[src/rtl/rtc_alarm_core.sv]
`default_nettype none
// ============================================================================
// Module   : rtc_alarm_core
// Brief    : Prescaled BCD HH:MM:SS real-time clock with 12/24 h display,
//            field-wise time/alarm setting and an alarm ring/snooze FSM.
// Revision : 1.0 - initial release
// ============================================================================
module rtc_alarm_core #(
    parameter int TICK_DIV   = 100000000,
    parameter int TICK_BITS  = 27,
    parameter int RING_SECS  = 60,
    parameter int SNOOZE_MIN = 5
) (
    input  logic       clk,
    input  logic       rst_btn,
    input  logic       run,
    input  logic       set_en,
    input  logic [1:0] set_sel,
    input  logic       alarm_sel,
    input  logic       inc,
    input  logic       alarm_en,
    input  logic       snooze,
    input  logic       mode_12h,
    output logic [7:0] hh_bcd,
    output logic [7:0] mm_bcd,
    output logic [7:0] ss_bcd,
    output logic       pm,
    output logic       sec_pulse,
    output logic       min_pulse,
    output logic       hour_pulse,
    output logic       day_pulse,
    output logic       ringing
);

    localparam logic [1:0] ST_IDLE    = 2'd0;
    localparam logic [1:0] ST_ARMED   = 2'd1;
    localparam logic [1:0] ST_RINGING = 2'd2;
    localparam logic [1:0] ST_SNOOZE  = 2'd3;

    localparam logic [TICK_BITS-1:0] c_tick_last   = TICK_BITS'(TICK_DIV - 1);
    localparam logic [7:0]           c_ring_last   = 8'(RING_SECS - 1);
    localparam logic [5:0]           c_snooze_load = 6'(SNOOZE_MIN);

    // Two-digit BCD increment that wraps to 00 after max.
    function automatic logic [7:0] bcd_inc(input logic [7:0] v, input logic [7:0] max);
        logic [7:0] r;
        if (v == max)
            r = 8'h00;
        else if (v[3:0] == 4'd9)
            r = {v[7:4] + 4'd1, 4'd0};
        else
            r = {v[7:4], v[3:0] + 4'd1};
        return r;
    endfunction

    logic [TICK_BITS-1:0] r_presc;
    logic [7:0]           r_sec;
    logic [7:0]           r_min;
    logic [7:0]           r_hour;
    logic [7:0]           r_al_min;
    logic [7:0]           r_al_hour;
    logic [1:0]           r_state;
    logic [7:0]           r_ring_cnt;
    logic [5:0]           r_snz_cnt;
    logic                 r_sec_pulse;
    logic                 r_min_pulse;
    logic                 r_hour_pulse;
    logic                 r_day_pulse;

    logic       w_tick;
    logic       w_min_carry;
    logic       w_hour_carry;
    logic       w_day_carry;
    logic [7:0] w_sec_next;
    logic [7:0] w_min_next;
    logic [7:0] w_hour_next;
    logic [7:0] w_new_sec;
    logic [7:0] w_new_min;
    logic [7:0] w_new_hour;
    logic       w_alarm_hit;
    logic       w_edit_time;
    logic       w_edit_alarm;

    assign w_tick       = run && !set_en && (r_presc == c_tick_last);
    assign w_min_carry  = w_tick && (r_sec == 8'h59);
    assign w_hour_carry = w_min_carry && (r_min == 8'h59);
    assign w_day_carry  = w_hour_carry && (r_hour == 8'h23);

    assign w_sec_next  = bcd_inc(r_sec, 8'h59);
    assign w_min_next  = bcd_inc(r_min, 8'h59);
    assign w_hour_next = bcd_inc(r_hour, 8'h23);

    assign w_new_sec  = w_tick       ? w_sec_next  : r_sec;
    assign w_new_min  = w_min_carry  ? w_min_next  : r_min;
    assign w_new_hour = w_hour_carry ? w_hour_next : r_hour;

    // Match is evaluated against the time being written on this tick edge.
    assign w_alarm_hit = w_tick && (w_new_sec == 8'h00) &&
                         (w_new_min == r_al_min) && (w_new_hour == r_al_hour);

    assign w_edit_time  = set_en && inc && !alarm_sel;
    assign w_edit_alarm = set_en && inc && alarm_sel;

    always_ff @(posedge clk) begin
        if (!rst_btn) begin
            r_presc <= '0;
        end else if (set_en) begin
            r_presc <= '0;
        end else if (run) begin
            r_presc <= w_tick ? '0 : r_presc + 1'b1;
        end
    end

    always_ff @(posedge clk) begin
        if (!rst_btn) begin
            r_sec  <= 8'h00;
            r_min  <= 8'h00;
            r_hour <= 8'h00;
        end else if (w_tick) begin
            r_sec  <= w_new_sec;
            r_min  <= w_new_min;
            r_hour <= w_new_hour;
        end else if (w_edit_time) begin
            case (set_sel)
                2'd0:    r_sec  <= 8'h00;
                2'd1:    r_min  <= w_min_next;
                2'd2:    r_hour <= w_hour_next;
                default: ;
            endcase
        end
    end

    always_ff @(posedge clk) begin
        if (!rst_btn) begin
            r_al_min  <= 8'h00;
            r_al_hour <= 8'h00;
        end else if (w_edit_alarm) begin
            case (set_sel)
                2'd1:    r_al_min  <= bcd_inc(r_al_min, 8'h59);
                2'd2:    r_al_hour <= bcd_inc(r_al_hour, 8'h23);
                default: ;
            endcase
        end
    end

    always_ff @(posedge clk) begin
        if (!rst_btn) begin
            r_sec_pulse  <= 1'b0;
            r_min_pulse  <= 1'b0;
            r_hour_pulse <= 1'b0;
            r_day_pulse  <= 1'b0;
        end else begin
            r_sec_pulse  <= w_tick;
            r_min_pulse  <= w_min_carry;
            r_hour_pulse <= w_hour_carry;
            r_day_pulse  <= w_day_carry;
        end
    end

    // Counters only advance on ticks, so frozen time also freezes them.
    always_ff @(posedge clk) begin
        if (!rst_btn) begin
            r_state    <= ST_IDLE;
            r_ring_cnt <= 8'd0;
            r_snz_cnt  <= 6'd0;
        end else if (!alarm_en) begin
            r_state <= ST_IDLE;
        end else begin
            case (r_state)
                ST_IDLE: begin
                    r_state <= ST_ARMED;
                end
                ST_ARMED: begin
                    if (w_alarm_hit) begin
                        r_state    <= ST_RINGING;
                        r_ring_cnt <= 8'd0;
                    end
                end
                ST_RINGING: begin
                    if (snooze) begin
                        r_state   <= ST_SNOOZE;
                        r_snz_cnt <= c_snooze_load;
                    end else if (w_tick) begin
                        if (r_ring_cnt == c_ring_last)
                            r_state <= ST_ARMED;
                        else
                            r_ring_cnt <= r_ring_cnt + 8'd1;
                    end
                end
                ST_SNOOZE: begin
                    if (w_min_carry) begin
                        if (r_snz_cnt <= 6'd1) begin
                            r_state    <= ST_RINGING;
                            r_ring_cnt <= 8'd0;
                            r_snz_cnt  <= 6'd0;
                        end else begin
                            r_snz_cnt <= r_snz_cnt - 6'd1;
                        end
                    end
                end
                default: begin
                    r_state <= ST_IDLE;
                end
            endcase
        end
    end

    logic       w_show_alarm;
    logic [7:0] w_disp_hour;
    logic [4:0] w_h_bin;
    logic [4:0] w_h12;
    logic [7:0] w_hh;
    logic       w_pm;

    assign w_show_alarm = set_en && alarm_sel;
    assign w_disp_hour  = w_show_alarm ? r_al_hour : r_hour;
    assign w_h_bin      = 5'(w_disp_hour[7:4]) * 5'd10 + 5'(w_disp_hour[3:0]);

    always_comb begin
        w_h12 = w_h_bin;
        w_hh  = w_disp_hour;
        w_pm  = 1'b0;
        if (mode_12h) begin
            w_pm = (w_h_bin >= 5'd12);
            if (w_h_bin == 5'd0)
                w_h12 = 5'd12;
            else if (w_h_bin > 5'd12)
                w_h12 = w_h_bin - 5'd12;
            if (w_h12 >= 5'd10)
                w_hh = {4'd1, 4'(w_h12 - 5'd10)};
            else
                w_hh = {4'd0, w_h12[3:0]};
        end
    end

    assign hh_bcd     = w_hh;
    assign mm_bcd     = w_show_alarm ? r_al_min : r_min;
    assign ss_bcd     = w_show_alarm ? 8'h00 : r_sec;
    assign pm         = w_pm;
    assign sec_pulse  = r_sec_pulse;
    assign min_pulse  = r_min_pulse;
    assign hour_pulse = r_hour_pulse;
    assign day_pulse  = r_day_pulse;
    assign ringing    = (r_state == ST_RINGING);

endmodule
`default_nettype wire
[config.mk]
export PLATFORM = ihp-sg13g2
export DESIGN_NAME = rtc_alarm_core
export DESIGN_NICKNAME = d
export VERILOG_FILES = /design/src/rtl/rtc_alarm_core.sv
export SDC_FILE = /design/constraint.sdc
export NUM_CORES = 1
export LEC_CHECK = 0
export ABC_AREA = 0
export BUFFER_PORTS_ARGS = -buffer_cell sg13g2_buf_2
export CORE_MARGIN = 20
export CORE_UTILIZATION = 30
export CTS_CLUSTER_SIZE = 5
export DETAILED_ROUTE_END_ITERATION = 8
export PLACE_DENSITY = 0.42
export SLEW_MARGIN = 40
export SYNTH_ARGS = -nofsm -noshare
export SYNTH_HDL_FRONTEND = slang
export SYNTH_SLANG_ARGS = --single-unit
export TNS_END_PERCENT = 10
[constraint.sdc]
create_clock -name clk -period 2.7 [get_ports clk]
set_input_delay 0.135 -clock clk [delete_from_list [all_inputs] [get_ports clk]]
set_output_delay 0.135 -clock clk [all_outputs]
set_load 0.02 [all_outputs]
==> flow_summary.html <==
<table>
<tr><th>Metric</th><th>Value</th></tr>
<tr><th colspan="2">Run status</th></tr>
<tr><td>Run status</td><td>complete, but fails checks</td></tr>
<tr><td>Violations in the final reports</td><td>max-fanout violations</td></tr>
<tr><th colspan="2">Logic synthesis</th></tr>
<tr><td>Mapped Area</td><td>0.0120 mm2</td></tr>
<tr><td>Complex-gate fraction of the synthesized area</td><td>13.1%</td></tr>
<tr><td>Count of mapped cells out of synthesis</td><td>~900</td></tr>
<tr><td>Proportion of synthesized chip area in sequential cells</td><td>a little over a third</td></tr>
<tr><td>Fraction of synthesized cell area in xor and xnor cells</td><td>7.15%</td></tr>
<tr><td>Flip-flop and latch count after synthesis</td><td>slightly below 90</td></tr>
<tr><td>Syn avg cell area</td><td>roughly 14 um2</td></tr>
<tr><td>Top FF cell, synth</td><td>sg13g2_dfrbpq_1</td></tr>
<tr><td>Total number of yosys warnings</td><td>1</td></tr>
<tr><td>Largest family of logic cells by synthesized area</td><td>simple AND/OR/NAND/NOR gates</td></tr>
<tr><td>Simple-Gate Fraction of Synth Area</td><td>between 30% and 40%</td></tr>
<tr><td>Fraction of synthesized area in multiplexers</td><td>under 10%</td></tr>
<tr><td>Cell variety after synth</td><td>36</td></tr>
<tr><th colspan="2">CTS</th></tr>
<tr><td>Clock Root Buffer</td><td>sg13g2_buf_8</td></tr>
<tr><td>Insertion delay of the later-clocked pin in the worst-skew pair</td><td>310 ps</td></tr>
<tr><td># resized after CTS</td><td>0</td></tr>
<tr><td>Clock Pin Slew Worst Setup and Hold Paths</td><td>around 30 ps</td></tr>
<tr><td>Setup Fix Bufs, Post-CTS</td><td>0</td></tr>
<tr><td>Number of buffers created by CTS</td><td>17</td></tr>
<tr><td>CTS tree</td><td>done</td></tr>
<tr><td>CTS Hold Bufs</td><td>0</td></tr>
<tr><td>Buffer levels on the longest clock path</td><td>2</td></tr>
<tr><td>Clock tree sinks</td><td>87</td></tr>
<tr><td>Number of levels the H-tree was split into</td><td>4</td></tr>
<tr><th colspan="2">Routing</th></tr>
<tr><td>Total length of routed wires</td><td>27.1 mm</td></tr>
<tr><td>Length of routed Metal4 wiring</td><td>437 um</td></tr>
<tr><td>Routed wl Metal3</td><td>13.4 mm</td></tr>
<tr><td>Count of unresolved DRC violations after routing</td><td>0</td></tr>
<tr><td>Total iterations of the first detailed-routing run</td><td>4</td></tr>
<tr><td>Routed wirelength normalized by instance count</td><td>between 20 and 30 um</td></tr>
<tr><td>1st-iter DRT viols</td><td>around 220</td></tr>
<tr><td>Vias after detailed routing</td><td>about 6100</td></tr>
<tr><td>Metal2 wire length</td><td>between 10 and 15 mm</td></tr>
<tr><td>Vias/cell</td><td>6.09</td></tr>
<tr><td>Number of nets still failing antenna checks after routing</td><td>0</td></tr>
<tr><th colspan="2">Setup path</th></tr>
<tr><td>Beginning of the critical path</td><td>r_hour[3]</td></tr>
<tr><td>Worst EP arrival</td><td>between 2000 and 2500 ps</td></tr>
<tr><td>Critical path endpoint</td><td>hh_bcd[1]</td></tr>
<tr><td>Cell-by-cell listing of the critical path</td><td>buf_1 &gt; inv_1 &gt; o21ai_1 &gt; xnor2_1 &gt; xnor2_1 &gt; xnor2_1 &gt; a21oi_1 &gt; nor4_1 &gt; mux2_1 &gt; xnor2_1 &gt; buf_2</td></tr>
<tr><td>Critical Path Most Common Cell</td><td>sg13g2_xnor2_1</td></tr>
<tr><td>Critical Path Fanout Max</td><td>7</td></tr>
<tr><td>Depth of the worst register-to-register path</td><td>10</td></tr>
<tr><td>Required @ worst endpoint</td><td>2570 ps</td></tr>
<tr><td>Cell depth of the worst setup path</td><td>11</td></tr>
<tr><td>Critical-path top delay cell</td><td>sg13g2_nor4_1</td></tr>
<tr><td>Startpoint of the lowest-slack register-to-register path</td><td>r_presc[9]</td></tr>
<tr><td>Start-to-end type of the worst setup path</td><td>register to primary output</td></tr>
<tr><td>Worst r2r dst</td><td>r_ring_cnt[6]</td></tr>
<tr><td>CP endpoint kind</td><td>primary output</td></tr>
<tr><td>Largest delay contributor family on the critical path</td><td>XOR/XNOR gates</td></tr>
<tr><td>Peak per-stage delay on the critical path</td><td>between 200 and 300 ps</td></tr>
<tr><td>Count of buffer and inverter cells on the critical path</td><td>3</td></tr>
<tr><td>Element type at the critical path start</td><td>register</td></tr>
<tr><td>Setup slack, reg-to-reg</td><td>approximately 280 ps</td></tr>
<tr><th colspan="2">Timing</th></tr>
<tr><td>Total negative slack for setup checks</td><td>0 ps</td></tr>
<tr><td>RSZ-0062 raised after global routing</td><td>false</td></tr>
<tr><td>Final setup violation count</td><td>0</td></tr>
<tr><td>Achievable clock frequency</td><td>0.406 GHz</td></tr>
<tr><td>Time the worst path needs with I/O delays and setup</td><td>~2500 ps</td></tr>
<tr><td>Final cycle utilization of the critical path</td><td>between 90% and 100%</td></tr>
<tr><td>Max-slew headroom at the worst pin</td><td>a little under nine tenths</td></tr>
<tr><td>Worst Tran Pin Value</td><td>between 300 and 400 ps</td></tr>
<tr><td>Final hold violation count</td><td>0</td></tr>
<tr><td>Worst-case setup margin in the final layout</td><td>roughly 240 ps</td></tr>
<tr><td>Worst clock skew</td><td>18.2 ps</td></tr>
<tr><td>Max-fanout violation count</td><td>1</td></tr>
<tr><td>Number of pins exceeding their max-slew limit in the final report</td><td>0</td></tr>
<tr><th colspan="2">Placement</th></tr>
<tr><td>Worst slack at placement</td><td>~260 ps</td></tr>
<tr><td>DP Wirelength</td><td>~21 mm</td></tr>
<tr><td>Routability congestion estimate from global placement</td><td>0.499</td></tr>
<tr><td>Number of input and output port buffers inserted</td><td>40</td></tr>
<tr><td>Total cell area at the placement stage</td><td>0.0126 mm2</td></tr>
<tr><th colspan="2">Layout</th></tr>
<tr><td>Fraction of layout instances using a drive strength above 1</td><td>slightly below 7%</td></tr>
<tr><td>Count of filler cells inserted in the layout</td><td>2650</td></tr>
<tr><td>Footprint of the multi-input gates</td><td>0.00678 mm2</td></tr>
<tr><td>N_diodes</td><td>0</td></tr>
<tr><td>Most frequent cells in the layout</td><td>sg13g2_nor2_1 (104), sg13g2_dfrbpq_1 (87), sg13g2_tiehi (87)</td></tr>
<tr><td>Layout net count</td><td>approximately 1000</td></tr>
<tr><td>Sequential cell area</td><td>0.00426 mm2</td></tr>
<tr><td>Most common library cell in the layout ignoring fill and taps</td><td>sg13g2_nor2_1</td></tr>
<tr><td>Cell area after layout</td><td>between 0.01 and 0.015 mm2</td></tr>
<tr><td>Core Util, Final</td><td>between 30% and 40%</td></tr>
<tr><td>Area added between synthesis and finish</td><td>12.0%</td></tr>
<tr><th colspan="2">Die</th></tr>
<tr><td># Taps</td><td>0</td></tr>
<tr><td>Die Height</td><td>between 200 and 250 um</td></tr>
<tr><td>Die Width</td><td>240 um</td></tr>
<tr><td>Starting density of the core</td><td>slightly above 30%</td></tr>
<tr><td>Top-level I/O count</td><td>between 40 and 50</td></tr>
<tr><td>Core outline area</td><td>just under 0.04 mm2</td></tr>
<tr><td>Number of core rows</td><td>52</td></tr>
<tr><td>Area of the die</td><td>approximately 0.058 mm2</td></tr>
<tr><th colspan="2">Global routing</th></tr>
<tr><td>Initial antenna violation count</td><td>0</td></tr>
<tr><td>Vias in the first global route</td><td>between 6000 and 7000</td></tr>
<tr><td>Global router's overall resource usage</td><td>under 10%</td></tr>
<tr><td>Total overflow reported by the global router</td><td>0</td></tr>
<tr><td>Global-route wire length before repair</td><td>about 43 mm</td></tr>
<tr><td>Pin count of the biggest net entering global routing</td><td>17</td></tr>
<tr><th colspan="2">Min path</th></tr>
<tr><td>Class of the tightest hold or removal check</td><td>primary input to register</td></tr>
<tr><th colspan="2">Power</th></tr>
<tr><td>Total power after layout</td><td>approximately 3.2 mW</td></tr>
<tr><td>Maximum resistive drop on vdd</td><td>6.97 mV</td></tr>
<tr><td>Leakage</td><td>1640 nW</td></tr>
<tr><td>PwrDens</td><td>about 240 mW/mm2</td></tr>
<tr><th colspan="2">Flow run</th></tr>
<tr><td>Number of violations of the max-capacitance limit</td><td>0</td></tr>
</table>
[sequential cells by signal, summed over array words and instances (netlist names)]
register and flops:
day_pulse 1, hour_pulse 1, min_pulse 1, r_al_hour 8, r_al_min 8, r_hour 8
r_min 8, r_presc 27, r_ring_cnt 8, r_sec 8, r_snz_cnt 6, r_state 2
sec_pulse 1
[cells by family (layout without fill, tap and decap cells)]
family | count (synthesis) | in the layout
compound gates | 161 | 161
xor+xnor | 59 | 59
buf+inv | 116 | 154
flops | 87 | 87
mux | 16 | 16
other cells | 1 | 87
simple gates | 444 | 444
[cell type report]
| class | count | share of cell area, % |
|---|---|---|
| Sequential cell | 87 | 31.8 |
| Clock inverter | 9 | 0.365 |
| Timing Repair Buffer | 95 | 5.73 |
| Clock buffer | 17 | 5.58 |
| Inverter | 33 | 1.34 |
| Tie cell | 87 | 4.71 |
| Multi-Input combinational cell | 680 | 50.5 |
[metrics by stage]
| step | hold slack (ps) | std cells |
|---|---|---|
| 3_3_place_gp | 276 | 982 |
| 5_1_grt | 63.4 | 1008 |
| 4_1_cts | 52.4 | 1008 |
| 6_report | 82.8 | 1008 |
| 2_1_floorplan | 258 | 970 |
| 3_5_place_dp | 277 | 982 |
[power by group]
group	internal, mW	switching, mW
Combinational	0.0268	0.0655
Sequential	1.75	0.00357
Clock	0.898	0.442
Total	2.67	0.511
[worst min path at each step]
stage,from,to,slack [ps],depth (start not counted)
2_1_floorplan,r_snz_cnt[5],r_snz_cnt[5],260,1
3_3_place_gp,r_snz_cnt[5],r_snz_cnt[5],280,1
3_5_place_dp,r_snz_cnt[5],r_snz_cnt[5],280,1
4_1_cts,alarm_en,r_state[1],50,4
5_1_grt,alarm_en,r_state[1],60,4
6_report,alarm_en,r_state[1],80,4
[cell usage after synthesis (3+ instances only)]
cell,instances,area (um2)
sg13g2_xnor2_1,36,523
sg13g2_or2_1,7,63.5
sg13g2_nand3b_1,7,88.9
sg13g2_a21oi_1,62,562
sg13g2_nor3_1,36,327
sg13g2_nor2b_1,15,136
sg13g2_nand4_1,34,370
sg13g2_nand2_1,83,602
sg13g2_a21o_1,13,165
sg13g2_mux2_1,16,290
sg13g2_nor4_1,18,196
sg13g2_nand3_1,31,281
sg13g2_nor2_1,104,755
sg13g2_or3_1,6,76.2
sg13g2_or4_1,9,131
sg13g2_and4_1,7,102
sg13g2_xor2_1,23,334
sg13g2_and3_1,25,318
sg13g2_buf_2,19,172
sg13g2_nor3_2,4,65.3
sg13g2_nand2b_1,25,227
sg13g2_inv_1,33,180
sg13g2_buf_8,3,70.8
sg13g2_and2_1,29,263
sg13g2_dfrbpq_1,87,4260
sg13g2_buf_4,9,131
sg13g2_a22oi_1,17,184
sg13g2_buf_1,52,377
sg13g2_a221oi_1,4,58.1
sg13g2_o21ai_1,63,572
[routing by layer]
metal / part of all wire [%] / track usage, % / vias to the layer above
Metal3: 49 / 11.3 / 59
Metal5: 0 / 0 / -
Metal4: 1.6 / 0.106 / 0
Metal1: - / - / 3244
Metal2: 49 / 14.3 / 2834
[tightest hold or removal path: stages]
cell	delay, ps
sg13g2_buf_2	70
sg13g2_nand2_1	40
sg13g2_a21oi_1	40
sg13g2_and2_1	70
No activity file was read; power rests on OpenSTA's default activity.
